==> src/rtl/riscv_pkg.sv <==
// Shared definitions for the RV32I control path: opcode constants,
// ALU function encodings, the instruction class and the multi-cycle
// state encoding. Imported by ctrl_decode and multicycle_ctrl.
package riscv_pkg;

   localparam logic [6:0] OPC_LOAD  = 7'b0000011;
   localparam logic [6:0] OPC_OPIMM = 7'b0010011;
   localparam logic [6:0] OPC_STORE = 7'b0100011;
   localparam logic [6:0] OPC_AUIPC = 7'b0010111;
   localparam logic [6:0] OPC_OP    = 7'b0110011;

   localparam logic [1:0] ALUOP_ADD   = 2'b00;
   localparam logic [1:0] ALUOP_RTYPE = 2'b10;
   localparam logic [1:0] ALUOP_ITYPE = 2'b11;

   typedef enum logic [2:0] {
      CLS_LOAD,
      CLS_OPIMM,
      CLS_STORE,
      CLS_AUIPC,
      CLS_OP
   } inst_class_t;

   typedef enum logic [2:0] {
      S_FETCH  = 3'd0,
      S_DECODE = 3'd1,
      S_EXEC   = 3'd2,
      S_MEM    = 3'd3,
      S_WB     = 3'd4
   } state_t;

endpackage

==> src/rtl/ctrl_decode.sv <==
// Opcode classifier shared by the single- and multi-cycle controllers.
// Ports:
//   opcode     in  7  InstCode[6:0]
//   inst_class out    decoded class (CLS_OP when illegal)
//   illegal    out 1  opcode is not a supported class
module ctrl_decode
   import riscv_pkg::*;
(
   input  logic [6:0]  opcode,
   output inst_class_t inst_class,
   output logic        illegal
);

   always_comb begin
      inst_class = CLS_OP;
      illegal    = 1'b0;
      case (opcode)
         OPC_LOAD:  inst_class = CLS_LOAD;
         OPC_OPIMM: inst_class = CLS_OPIMM;
         OPC_STORE: inst_class = CLS_STORE;
         OPC_AUIPC: inst_class = CLS_AUIPC;
         OPC_OP:    inst_class = CLS_OP;
         default:   illegal    = 1'b1;
      endcase
   end

endmodule

==> src/rtl/multicycle_ctrl.sv <==
// Multi-cycle control FSM for the shared RV32I datapath. Sequences
// fetch / decode / execute / memory / write-back over one memory port
// and one ALU, and counts retired instructions.
//
//   state    | meaning
//   ---------+-----------------------------------------------------
//   S_FETCH  | MemRead at PC; on MemAck load IR/OldPC and bump PC
//   S_DECODE | register read; latch class, flag illegal opcodes
//   S_EXEC   | ALU operands/function selected by latched class
//   S_MEM    | load/store at ALUOut, held until MemAck
//   S_WB     | register file write from ALUOut or memory data
//
// Ports:
//   clk, reset (sync, active-high)
//   Opcode, MemAck                       inputs
//   MemRead, MemWrite, IorD, IRWrite, PCWrite, RegWrite, MemtoReg,
//   ALUSrcA, ALUSrcB, ALUOp, Illegal     datapath controls
//   InstCount                            retired-instruction count
module multicycle_ctrl
   import riscv_pkg::*;
#(
   parameter int INST_W = 32,
   parameter int CNT_W  = 32
) (
   input  logic             clk,
   input  logic             reset,
   input  logic [6:0]       Opcode,
   input  logic             MemAck,
   output logic             MemRead,
   output logic             MemWrite,
   output logic             IorD,
   output logic             IRWrite,
   output logic             PCWrite,
   output logic             RegWrite,
   output logic             MemtoReg,
   output logic             ALUSrcA,
   output logic             ALUSrcB,
   output logic [1:0]       ALUOp,
   output logic             Illegal,
   output logic [CNT_W-1:0] InstCount
);

   // The opcode field is carved from the low 7 bits of the instruction.
   if (INST_W < 7) begin : g_inst_w_check
      $error("multicycle_ctrl: INST_W must be at least 7");
   end

   state_t      state, state_nxt;
   inst_class_t cls_q, dec_class;
   logic        dec_illegal;
   logic        retire;

   ctrl_decode u_decode (
      .opcode     (Opcode),
      .inst_class (dec_class),
      .illegal    (dec_illegal)
   );

   always_ff @(posedge clk) begin
      if (reset) begin
         state     <= S_FETCH;
         cls_q     <= CLS_OP;
         InstCount <= '0;
      end else begin
         state <= state_nxt;
         // Class is captured once; later Opcode changes are ignored.
         if (state == S_DECODE) cls_q <= dec_class;
         if (retire) InstCount <= InstCount + 1'b1;
      end
   end

   always_comb begin
      state_nxt = state;
      retire    = 1'b0;
      MemRead   = 1'b0;
      MemWrite  = 1'b0;
      IorD      = 1'b0;
      IRWrite   = 1'b0;
      PCWrite   = 1'b0;
      RegWrite  = 1'b0;
      MemtoReg  = 1'b0;
      ALUSrcA   = 1'b0;
      ALUSrcB   = 1'b0;
      ALUOp     = ALUOP_ADD;
      Illegal   = 1'b0;

      case (state)
         S_FETCH: begin
            MemRead = 1'b1;
            if (MemAck) begin
               IRWrite   = 1'b1;
               PCWrite   = 1'b1;
               state_nxt = S_DECODE;
            end
         end
         S_DECODE: begin
            if (dec_illegal) begin
               Illegal   = 1'b1;
               state_nxt = S_FETCH;
            end else begin
               state_nxt = S_EXEC;
            end
         end
         S_EXEC: begin
            case (cls_q)
               CLS_LOAD, CLS_STORE: begin
                  ALUSrcB = 1'b1;
                  ALUOp   = ALUOP_ADD;
               end
               CLS_OPIMM: begin
                  ALUSrcB = 1'b1;
                  ALUOp   = ALUOP_ITYPE;
               end
               CLS_AUIPC: begin
                  ALUSrcA = 1'b1;
                  ALUSrcB = 1'b1;
                  ALUOp   = ALUOP_ADD;
               end
               default: begin
                  ALUOp = ALUOP_RTYPE;
               end
            endcase
            state_nxt = (cls_q == CLS_LOAD || cls_q == CLS_STORE) ? S_MEM : S_WB;
         end
         S_MEM: begin
            IorD     = 1'b1;
            MemRead  = (cls_q == CLS_LOAD);
            MemWrite = (cls_q == CLS_STORE);
            if (MemAck) begin
               if (cls_q == CLS_STORE) begin
                  state_nxt = S_FETCH;
                  retire    = 1'b1;
               end else begin
                  state_nxt = S_WB;
               end
            end
         end
         S_WB: begin
            RegWrite  = 1'b1;
            MemtoReg  = (cls_q == CLS_LOAD);
            state_nxt = S_FETCH;
            retire    = 1'b1;
         end
         default: state_nxt = S_FETCH;
      endcase

      // Reset silences every strobe, including the FETCH read.
      if (reset) begin
         retire   = 1'b0;
         MemRead  = 1'b0;
         MemWrite = 1'b0;
         IorD     = 1'b0;
         IRWrite  = 1'b0;
         PCWrite  = 1'b0;
         RegWrite = 1'b0;
         MemtoReg = 1'b0;
         ALUSrcA  = 1'b0;
         ALUSrcB  = 1'b0;
         ALUOp    = ALUOP_ADD;
         Illegal  = 1'b0;
      end
   end

endmodule

==> config.mk <==
export PLATFORM = ihp-sg13g2
export DESIGN_NAME = multicycle_ctrl
export DESIGN_NICKNAME = d
export VERILOG_FILES = /design/src/rtl/riscv_pkg.sv /design/src/rtl/ctrl_decode.sv /design/src/rtl/multicycle_ctrl.sv
export SDC_FILE = /design/constraint.sdc
export NUM_CORES = 1
export LEC_CHECK = 0
export BUFFER_PORTS_ARGS = -buffer_cell sg13g2_buf_1
export CAP_MARGIN = 20
export CORE_ASPECT_RATIO = 1.5
export CORE_MARGIN = 22
export CORE_UTILIZATION = 25
export CTS_CLUSTER_DIAMETER = 40
export DETAILED_ROUTE_END_ITERATION = 6
export SETUP_SLACK_MARGIN = 0.3
export SLEW_MARGIN = 10
export SYNTH_ARGS = -nofsm -noshare
export SYNTH_HDL_FRONTEND = slang
export SYNTH_SLANG_ARGS = --single-unit
==> constraint.sdc <==
create_clock -name clk -period 1.18 [get_ports clk]
set_input_delay 0.177 -clock clk [delete_from_list [all_inputs] [get_ports clk]]
set_output_delay 0.177 -clock clk [all_outputs]
set_load 0.03 [all_outputs]
# Word-level counts from Yosys, hierarchy flattened
# Index checks and enable logic that the tools add are counted.
totals:
  n_memories: 0
  ff_bits: 38
  mem_bits_rw: 0
  latchBits: 0
  input_bits: 10
  elab_cells: 61
  romBits: 0
classes:
  bitwise_logic: 0
  muxes: 36
  n_eq_ne: 14
  shift: 0
  n_addsub: 1
  reduce_logical: 7
  n_mul: 0
  n_lt_le_gt_ge: 0
  div_mod_pow: 0
ops:
  columns: ["operator", "n"]
  rows:
  - ["$add A32 B1 Y32 const B", 1]
  - ["$mux W1", 24]
  - ["$pmux W3 S4", 2]
  - ["$eq A7 B5 Y1 const B", 2]
  - ["$eq A7 B6 Y1 const B", 2]
  - ["$eq A3 B2 Y1 const B", 4]
  - ["$mux W3", 4]
  - ["$eq A7 B2 Y1 const B", 1]
  - ["$eq A3 B1 Y1 const B", 2]
  - ["$logic_not A3 Y1", 2]
  - ["$mux W2", 3]
  - ["$reduce_or A5 Y1", 1]
  - ["$ne A2 B2 Y1 const B", 2]
  - ["$pmux W1 S2", 2]
  - ["$pmux W2 S2", 1]
  - ["$reduce_or A4 Y1", 1]
  - ["$eq A3 B3 Y1 const B", 1]
  - ["$reduce_or A3 Y1", 1]
  - ["$reduce_and A2 Y1", 1]
  - ["$logic_or A1 B1 Y1", 1]

# Logic depth before layout (Yosys ltp)
# Gate-level depths: netlist of the first run.
logic_depth:
  ltp_word: 5
  mapped_depth: 9
  mapped_depth_nobuf: 6

# Hierarchy
# From an unflattened synthesis of the first run, not the netlist that was laid out.
hier_totals:
  hier_cells: 271
  hier_area_um2: 4245.6
by_module_without_submodules:
  columns: ["module", "seq_area_each_um2", "area_each_um2", "instances", "cells_per_inst"]
  rows:
  - ["multicycle_ctrl", 1861.6, 4138.6, 1, 259]
  - ["ctrl_decode", 0.0, 107.0, 1, 12]

# Worst setup path before layout of the first run
# OpenSTA, ideal clock, no wires.
synth_path:
  kind: "register to register"
  startpoint: "register InstCount[6]"
  endpoint: "register InstCount[25]"
  arrival_time_ns: 1.228
  setup_ns: 0.122
  path_buffers: 1
  slack_ns: -0.170
  stages_incl_launch_ff: 7
  required_time_ns: 1.058
  synth_period_minus_slack_ns: 1.350
  path_cell_list: "dfrbpq_1 and4_1 nand4_1 a21o_1 buf_4 nor4_2 mux2_1"
synth_via:
  elab_chain_len: 1
synth_rtl:
  columns: ["element", "line", "text"]
  rows:
  - ["start: declaration", "multicycle_ctrl.sv:40", "output logic [CNT_W-1:0] InstCount"]
  - ["start signal: assignment", "multicycle_ctrl.sv:68", "if (retire) InstCount <= InstCount + 1'b1;"]
  - ["$add A32 B1 Y32", "multicycle_ctrl.sv:68", null]
# No other way between the ends.
# A chain may end at the register's enable or synchronous reset.

# Worst setup path in the final report of the first run
layout_path:
  startpoint: "register state[0]"
  endpoint: "output IRWrite"
layout_via:
  elab_chain_len: 3
layout_rtl:
  columns: ["element", "line", "text"]
  rows:
  - ["start: declaration", "multicycle_ctrl.sv:48", "state_t state, state_nxt;"]
  - ["start signal: assignment", "multicycle_ctrl.sv:65", "state <= state_nxt;"]
  - ["$logic_not A3 Y1", "multicycle_ctrl.sv:87", "case (state)"]
  - ["$mux W1", "multicycle_ctrl.sv:87", null]
  - ["$mux W1", "multicycle_ctrl.sv:148", "if (reset) begin"]
  - ["end: declaration", "multicycle_ctrl.sv:32", "output logic IRWrite,"]
# No other way between the ends.

==> qor.yml, run 1 <==
cts:
  cts_buffer_depth: 2
  clk_pin_slew_ns: 0.03
  holdBufCountCts: 0
  cts_max_level: 3
  clock_latency_ns: 0.17
  cts_tree: "built"
  numClockSinks: 38
  root_buffer: "buf_8"
  cts_inserted_buffers: 9
floorplanning:
  fp.dieArea_sq_um: 29600
  well_tap_count: 0
  io_pins: 54
  die_x_microns: 148
  die_h_microns: 200
  core_area_sq_um: 16100
  start_util: 0.252
  rows: 41
timing:
  tns_ns: -1.44
  setup_violations: 31
  maxSlewViolCount: 0
  fin_ws_ns: -0.0938
  fin_skew_ns: 0.00377
  tightest_slew_ns: 0.266
  slew_headroom: 0.894
  finalCritPeriodShare: 1.08
  finalHoldViolCount: 0
  rsz0062_at_grt: "true"
  fmax_mhz: 785
  period_needed_ns: 1.27
  drv_fanout: 0
critical_path:
  start_kind: "flip-flop"
  crit_path_end_kind: "primary output"
  cp_max_fo: 3
  worstPathRequired_ns: 1.00
  crit_arrival_ns: 1.10
  critical_path_class: "flip-flop to primary output"
  reg2reg_slack_ns: -0.09
route:
  drt-initial-drc-count: 96
  first_pass_iters: 4
  highest_layer: "Metal4"
  routed-via-count: 2408
  wl_microns: 9950
  route.metal4.wl_microns: 487
  wl_per_cell_microns: 21.6
  ant_nets: 0
  metal3_length_microns: 3640
  drc: 0
  post_drt_via_cell_ratio: 5.22
  wl_metal2_microns: 5830
place:
  io_buffers: 53
  place_hpwl_microns: 7520
  gp_congestion: 0.507
global_routing:
  grt_max_degree: 9
  grt_pass1_vias: 2296
  antenna_found_initial: 0
  grt_pass1_wl_microns: 15100
  gr-usage-all-layers: 0.0464
  grt-ovfl-total: 0
yosys:
  synth_cell_types: 34
  synthFlopType: "dfrbpq_1"
  synth_top_area_cell: "dfrbpq_1"
  netlist_top_cells_area: "dfrbpq_1, a21oi_1, o21ai_1"
  syn_avg_cell_area_sq_um: 15.6
  synth_cells: 259
  synth_warnings: 1
  seq_area_frac_synth: 0.459
  synth.cell_area_sq_um: 4050
  ys_ff_latch: 38
  synth_top_area_frac: 0.459
pwr:
  power_density_nw_per_um2: 452
  p_leak_nw: 647
  finalPower_w: 0.00283
  ir_drop_uv: 3340
finish:
  drive_above_1_share: 0.271
  final_common_cell: "buf_1"
  num_antenna_cells: 0
  syn_to_final_growth_pct: 54.5
  mostFrequentLayoutCells: "buf_1, tiehi, buf_8, buf_2, o21ai_1"
  nNetsFinal: 466
outcome:
  status: "finished, violations left"
  violations: "negative setup slack"
hold_path:
  hold_class: "input port to flip-flop"
run:
  maxCapViolations: 0
worst paths after layout:
path	from	endpoint	cells past startpoint
setup / recovery	state[0]	IRWrite	8
hold / removal	Opcode[5]	cls_q[0]	4
setup reg to reg	state[2]	InstCount[20]	6
hold reg to reg	InstCount[31]	InstCount[31]	2
worst max-delay path, cell delays in order (launching register included):
cell and delay [ns]:
dfrbpq_2 0.19, nor2_2 0.07, buf_1 0.09, buf_1 0.08, buf_1 0.07, buf_1 0.07, buf_2 0.08, and3_2 0.17
buf_8 0.09
synthesized netlist by cell type (6+ instances only):
library cell and count:
o21ai_1 25, nand3b_1 7, nand3_1 12, a21oi_1 28, inv_1 10, buf_1 6
or2_1 7, nor2b_1 9, or3_1 11, nand4_1 8, nor2_1 27, dfrbpq_1 38
nand2_1 15
registers in the layout, summed over array words and instances (netlist names):
| name | count |
|---|---|
| InstCount | 32 |
| cls_q | 3 |
| state | 3 |
power breakdown:
group	internal, W	total [W]	switching (W)
sequential	0.00175	0.00175	0.00000136
clock	0.000612	0.000969	0.000357
combinational	0.0000473	0.000117	0.0000692
through the flow:
stage | cells | area [sq um] | setup WS [ns] | hold slack [ns] | util
final | 461 | 6260 | -0.0938 | 0.274 | 0.390
after global routing | 461 | 6260 | -0.167 | 0.295 | 0.390
after CTS | 450 | 5990 | -0.0571 | 0.257 | 0.373
after detailed placement | 409 | 5230 | -0.109 | 0.311 | 0.325
after global placement | 409 | 5230 | -0.0930 | 0.314 | 0.325
after floorplan | 296 | 4470 | -0.0511 | 0.299 | -
repair_timing:
action	in CTS	in global routing
setup buffers	25	11
cloned	0	0
resized for setup	64	38
endpoints found under the setup margin	49	55
pin swaps	38	25
logic make-up after synthesis:
| family | count (synthesis) | share of synthesized area |
|---|---|---|
| flops | 38 | 0.459 |
| other cells | 1 | 0.00179 |
| mux | 5 | 0.0224 |
| buf+inv | 23 | 0.0511 |
| simple gates | 128 | 0.311 |
| compound gates | 59 | 0.136 |
| xor+xnor | 5 | 0.0179 |
layout make-up:
class	count	area (sq um)
fill	1033	9810
inverter	10	59.9
clock inverter	2	10.9
tie	38	276
multi-input combinational	197	2130
sequential	38	1900
timing repair buffer	162	1630
clock buffer	14	249
per-layer routing:
| metal | GRT usage | vias up |
|---|---|---|
| Metal3 | 0.0585 | 61 |
| Metal2 | 0.136 | 1037 |
| Metal4 | 0.00126 | 0 |
| Metal1 | - | 1310 |
| Metal5 | 0 | - |
Note: power is estimated with default switching activity, not from simulation.
==> inputs of run 2 (changes only) <==
--- a/config.mk
+++ b/config.mk
@@ -6,13 +6,14 @@
 export NUM_CORES = 1
 export LEC_CHECK = 0
 export BUFFER_PORTS_ARGS = -buffer_cell sg13g2_buf_1
-export CAP_MARGIN = 20
+export CAP_MARGIN = 0
 export CORE_ASPECT_RATIO = 1.5
 export CORE_MARGIN = 22
-export CORE_UTILIZATION = 25
+export CORE_UTILIZATION = 50
 export CTS_CLUSTER_DIAMETER = 40
 export DETAILED_ROUTE_END_ITERATION = 6
-export SETUP_SLACK_MARGIN = 0.3
+export PLACE_DENSITY = 0.78
+export SETUP_SLACK_MARGIN = 0.15
 export SLEW_MARGIN = 10
 export SYNTH_ARGS = -nofsm -noshare
 export SYNTH_HDL_FRONTEND = slang
==> run 2 against run 1 <==
Compared with the run above:
- the flow still finishes with violations (negative setup slack)
- core utilization grew 38 points
- clock-buffer cell count is the same
- global-route usage grew 2.7 points
- clock power shrank 33%
- fmax grew 2.4%
- worst setup slack gained 0.030 ns
- largest power group unchanged
==> qor.yml, run 2 (synthesis gave the netlist of run 1 again) <==
critical_path:
  cp_max_fo: 4  # +1
  timing.rr.end: "InstCount[14]"
  ff2ff_path_depth: 8  # +2
  rr_startpoint: "state[2]"
  crit_path_end_kind: "primary output"
  crit_top_cell: "buf_1"
  critical_path_class: "flip-flop to primary output"
  worstPathCellList: "nor2_2 > buf_1 > buf_1 > buf_2 > and3_2 > buf_8"
  reg2reg_slack_ns: -0.05  # +0.04 ns
  start_kind: "flip-flop"
  worstPathRequired_ns: 1.00  # about the same
  crit_arrival_ns: 1.07  # -0.03 ns
  critical_path.slowest_cell: "dfrbpq_2"
  worst_path_largest_cell_delay_ns: 0.22  # +0.03 ns
floorplanning:
  die_x_microns: 118  # -21%
  fp.dieArea_sq_um: 18100  # -39%
  io_pins: 54  # unchanged
  die_h_microns: 154  # -23%
  well_tap_count: 0  # unchanged
  rows: 28  # -32%
  core_area_sq_um: 7720  # -52%
  start_util: 0.525  # +0.273
timing:
  slew_headroom: 0.893  # -0.000951
  tightest_slew_ns: 0.268  # +0.00238 ns
  finalCritPeriodShare: 1.05  # -0.0255
  fin_ws_ns: -0.0637  # +0.0301 ns
  period_needed_ns: 1.24  # -0.0301 ns
  drv_fanout: 0  # unchanged
  maxSlewViolCount: 0  # unchanged
  setup_violations: 28  # -9.7%
  finalHoldViolCount: 0  # unchanged
  fin_skew_ns: 0.0114  # +0.00761 ns
  fmax_mhz: 804  # +2.4%
  rsz0062_at_grt: "true"
  hold_slack_ns: 0.225  # -0.0483 ns
global_routing:
  grt_pass1_wl_microns: 14700  # -2.3%
  grt_pass1_vias: 2245  # -2.2%
  grt_max_degree: 9  # unchanged
  gr-usage-all-layers: 0.0732  # +0.0268
  grt-ovfl-total: 0  # unchanged
  antenna_found_initial: 0  # unchanged
route:
  post_drt_via_cell_ratio: 5.53  # +5.9%
  ant_nets: 0  # unchanged
  drt-initial-drc-count: 172  # +79%
  drc: 0  # unchanged
  first_pass_iters: 4  # unchanged
  wl_per_cell_microns: 22.4  # +3.7%
  routed-via-count: 2456  # +2.0%
  wl_microns: 9950  # about the same
pwr:
  power_density_nw_per_um2: 422  # -6.7%
  power_frac_seq: 0.697  # +0.080
  net-switching-power_w: 0.000384  # -10%
  ir_drop_uv: 5260  # +58%
  internal-power_w: 0.00211  # -12%
  p_leak_nw: 154  # -76%
  clock_power_share: 0.259  # -0.083
  finalPower_w: 0.00250  # -12%
  p_comb_frac: 0.044  # +0.003
  p_sw_frac: 0.154  # +0.00290
cts:
  cts_max_level: 3  # unchanged
  cts_inserted_buffers: 9  # unchanged
  cts_tree: "built"
  cts_buffer_depth: 2  # unchanged
  numClockSinks: 38  # unchanged
  root_buffer: "buf_4"
  clk_pin_slew_ns: 0.05  # +0.02 ns
  clock_latency_ns: 0.23  # +0.06 ns
hold_path:
  hold_path_depth: 4  # unchanged
  hold_class: "input port to flip-flop"
  hold_start: "Opcode[5]"
  hold_end: "cls_q[0]"
place:
  place_hpwl_microns: 6980  # -7.3%
  io_buffers: 53  # unchanged
  pre_cts_slack_ns: -0.0774  # +0.0318 ns
  gp_congestion: 0.528  # +4.2%
finish:
  reg_top3: "InstCount (32), cls_q (3), state (3)"
  syn_to_final_growth_pct: 45.9
  top_register: "InstCount"
  drive_above_1_share: 0.225  # -0.0459
  num_antenna_cells: 0  # unchanged
  mostFrequentLayoutCells: "buf_1, tiehi, o21ai_1, a21oi_1, dfrbpq_2"
  largest_reg_flops: 32  # unchanged
  final_common_cell: "buf_1"
  nNetsFinal: 449  # -3.6%
outcome:
  violations: "negative setup slack"
  status: "finished, violations left"
run:
  maxCapViolations: 0  # unchanged
run 2: final cells by class:
type,count,area (sq um)
Clock buffer,14,167
Tie cell,38,276
Fill cell,334,1810
Inverter,10,59.9
Sequential cell,38,1900
Multi-Input combinational cell,197,2110
Timing Repair Buffer,145,1390
Clock inverter,2,10.9
run 2: stage by stage:
stage	area (sq um)	util	TNS, ns	cells
after floorplan	4430	-	-0.430	296
after global placement	5120	0.663	-0.661	402
after detailed placement	5120	0.663	-1.03	402
after CTS	5710	0.740	-0.514	435
after global routing	5910	0.766	-3.82	444
final	5910	0.766	-0.798	444
run 2: per-layer routing:
layer	global-route usage	wire length (microns)	up-vias
Metal1	-	-	1278
Metal2	0.218	6010	1076
Metal3	0.0914	3420	100
Metal4	0.00106	511	2
Metal5	0	2	-
run 2: worst max-delay path, delay by kind of cell (launching register included):
family | cells | cell delay (ns)
buf+inv | 4 | 0.36
simple gates | 2 | 0.24
flops | 1 | 0.22
run 2: timing repair:
item,4_1_cts,5_1_grt
hold buffers,0,0
endpoints found under the setup margin,42,47
cloned,0,0
pin swaps,22,24
setup buffers,17,9
gates resized for setup,60,25
run 2: worst max path at each step:
stage	from	to	slack, ns	cells past startpoint
after floorplan	InstCount[7]	InstCount[25]	-0.05	6
after global placement	reset	InstCount[8]	-0.07	7
after detailed placement	InstCount[7]	InstCount[22]	-0.08	7
after CTS	InstCount[2]	InstCount[22]	-0.04	7
after global routing	state[1]	PCWrite	-0.16	6
final	state[1]	PCWrite	-0.06	6
run 2: power groups by stage:
| stage | clock, W | sequential, W | combinational [W] |
|---|---|---|---|
| floorplan | 0 | 0.00176 | 0.0000565 |
| global placement | 0 | 0.00176 | 0.0000793 |
| detailed placement | 0 | 0.00176 | 0.0000805 |
| CTS | 0.000659 | 0.00174 | 0.0000926 |
| global route | 0.000720 | 0.00174 | 0.000120 |
| finish | 0.000646 | 0.00174 | 0.000109 |
==> inputs of run 3 (changes only) <==
--- a/config.mk
+++ b/config.mk
@@ -9,10 +9,11 @@
 export CAP_MARGIN = 0
 export CORE_ASPECT_RATIO = 1.5
 export CORE_MARGIN = 22
-export CORE_UTILIZATION = 50
+export CORE_UTILIZATION = 55
 export CTS_CLUSTER_DIAMETER = 40
 export DETAILED_ROUTE_END_ITERATION = 6
-export PLACE_DENSITY = 0.78
+export PLACE_DENSITY = 0.82
+export REMOVE_ABC_BUFFERS = 1
 export SETUP_SLACK_MARGIN = 0.15
 export SLEW_MARGIN = 10
 export SYNTH_ARGS = -nofsm -noshare
==> constraint.sdc (replaced) <==
create_clock -name clk -period 1.59 [get_ports clk]
set_input_delay 0.2385 -clock clk [delete_from_list [all_inputs] [get_ports clk]]
set_output_delay 0.2385 -clock clk [all_outputs]
set_load 0.03 [all_outputs]
==> run 3 against run 2 <==
Compared with the run above:
- the flow now finishes without violations
- largest cell class unchanged
- power fell by 29%
- critical path type is now flip-flop to flip-flop
- critical endpoint is now InstCount[25]
- clock skew decreased by 0.0064 ns
- design area down 17%
- highest routed layer is now Metal4
- sequential share of layout area grew 5.8 points
==> qor.yml, run 3 (synthesis gave the netlist of run 1 again) <==
cts:
  clk_pin_slew_ns: 0.04  # about the same
  root_buffer: "buf_4"
  cts_buffer_depth: 2  # unchanged
  cts_inserted_buffers: 9  # unchanged
  cts_max_level: 3  # unchanged
  holdBufCountCts: 0  # unchanged
  clock_latency_ns: 0.22  # about the same
  cts_tree: "built"
  numClockSinks: 38  # unchanged
pwr:
  p_leak_nw: 148  # -4.1%
  power_density_nw_per_um2: 360  # -15%
  ir_drop_uv: 6800  # +29%
  finalPower_w: 0.00177  # -29%
finish:
  final_common_cell: "buf_1"
  largest_reg_flops: 32  # unchanged
  num_antenna_cells: 0  # unchanged
  mostFrequentLayoutCells: "buf_1, tiehi, dfrbpq_1, a21oi_1, nor2_1"
  top_register: "InstCount"
  nNetsFinal: 384  # -14%
  drive_above_1_share: 0.0695  # -0.156
  syn_to_final_growth_pct: 21.6
  nFillCells: 392  # +17%
  reg_top3: "InstCount (32), cls_q (3), state (3)"
route:
  wl_per_cell_microns: 20.2  # -9.7%
  routed-via-count: 2056  # -16%
  post_drt_via_cell_ratio: 5.50  # -0.62%
  wl_microns: 7560  # -24%
  wl_metal2_microns: 4380  # -27%
  metal3_length_microns: 3120  # -8.8%
  ant_nets: 0  # unchanged
  route.metal4.wl_microns: 66  # -87%
  drc: 0  # unchanged
  drt-initial-drc-count: 109  # -37%
  first_pass_iters: 4  # unchanged
timing:
  finalHoldViolCount: 0  # unchanged
  period_needed_ns: 1.38
  rsz0062_at_grt: "false"
  tightest_slew_ns: 0.256  # -0.0119 ns
  fmax_mhz: 724
  tns_ns: 0  # +0.798 ns
  hold_slack_ns: 0.232  # +0.00628 ns
  drv_fanout: 0  # unchanged
  maxSlewViolCount: 0  # unchanged
  setup_violations: 0  # -100%
  slew_headroom: 0.898  # +0.00475
  fin_skew_ns: 0.00503  # -0.00636 ns
  fin_ws_ns: 0.208  # +0.272 ns
  finalCritPeriodShare: 0.869
place:
  place_hpwl_microns: 5990  # -14%
  io_buffers: 53  # unchanged
  gp_congestion: 0.546  # +3.5%
  pre_cts_slack_ns: 0.0793  # +0.157 ns
critical_path:
  worstPathCellList: "and4_1 > nand4_1 > a21o_2 > buf_1 > nor4_2 > mux2_1"
  cp_max_fo: 7  # +3
  critical_path.slowest_cell: "dfrbpq_1"
  critPathBufInv: 1  # -3
  worst_path_largest_cell_delay_ns: 0.25  # +0.03 ns
  cp_top_family: "simple AND/OR/NAND/NOR gates"
  rr_startpoint: "InstCount[7]"
  crit_arrival_ns: 1.49  # +0.42 ns
  critical_path_class: "flip-flop to flip-flop"
  crit_start: "InstCount[7]"
  start_kind: "flip-flop"
  worstPathRequired_ns: 1.70  # +0.70 ns
  crit_path_end_kind: "flip-flop"
hold_path:
  hold_class: "input port to flip-flop"
  hold_start: "reset"
floorplanning:
  die_x_microns: 114  # -2.9%
  io_pins: 54  # unchanged
  die_h_microns: 149  # -3.3%
  well_tap_count: 0  # unchanged
  fp.dieArea_sq_um: 17000  # -6.1%
  start_util: 0.570  # +0.0457
  core_area_sq_um: 7100  # -8.0%
  rows: 27  # -3.6%
run:
  maxCapViolations: 0  # unchanged
global_routing:
  gr-usage-all-layers: 0.0645  # -0.00870
  grt_pass1_wl_microns: 12000  # -18%
  grt_pass1_vias: 1995  # -11%
  antenna_found_initial: 0  # unchanged
  grt-ovfl-total: 0  # unchanged
  grt_max_degree: 9  # unchanged
outcome:
  status: "complete, no violations"
-- run 3: cell types whose count changed in the layout (fill, tap and decap cells not counted), moves of 2 or more --
cell / previous run / this run
nor3_2: 3 / 0
a21oi_1: 21 / 28
nor2_2: 9 / 1
buf_2: 17 / 2
nor2_1: 18 / 26
dfrbpq_1: 18 / 35
buf_8: 15 / 0
buf_4: 12 / 9
nand2_2: 3 / 1
nor3_1: 1 / 4
buf_1: 114 / 78
a21oi_2: 8 / 1
dfrbpq_2: 20 / 3
nand2_1: 12 / 14
-- run 3: worst register-to-register path: stages, from the launching register on --
cell and delay, ns:
dfrbpq_1 0.25, and4_1 0.19, nand4_1 0.17, a21o_2 0.22
buf_1 0.09, nor4_2 0.16, mux2_1 0.19
-- run 3: worst paths after layout --
path / end / slack (ns) / cells after the start
max: InstCount[25] / 0.21 / 6
min: cls_q[1] / 0.23 / 2
max reg2reg: InstCount[25] / 0.21 / 6
min reg2reg: InstCount[31] / 0.32 / 2
-- run 3: cell type report --
type	count	area [sq um]	area share
clock buffers	9	131	0.0265
multi-input cells	197	2000	0.407
inverters	10	54.4	0.0110
flip-flops and latches	38	1870	0.379
clock inverters	2	10.9	0.00221
tie cells	38	276	0.0560
repair buffers	80	584	0.119
-- run 3: stage by stage --
| step | utilization | cell area, sq um | instances |
|---|---|---|---|
| after floorplan | - | 4170 | 283 |
| after global placement | 0.660 | 4690 | 355 |
| after detailed placement | 0.660 | 4690 | 355 |
| after CTS | 0.686 | 4870 | 371 |
| after global routing | 0.694 | 4930 | 374 |
| final | 0.694 | 4930 | 374 |
-- run 3: power breakdown --
| group | internal, W | switching [W] |
|---|---|---|
| Combinational | 0.0000170 | 0.0000403 |
| Sequential | 0.00129 | 0.00000264 |
| Clock | 0.000211 | 0.000212 |
-- run 3: layer usage --
metal,track usage,vias to the layer above,share of wire
Metal5,0,-,0
Metal4,0,0,0.0087
Metal1,-,1140,-
Metal3,0.0908,14,0.41
Metal2,0.178,902,0.58
-- run 3: timing repair --
| action | CTS | global route |
|---|---|---|
| pin swaps | 1 | 3 |
| setup buffers | 5 | 3 |
| resized for setup | 2 | 10 |
| setup endpoints to repair | 8 | 27 |
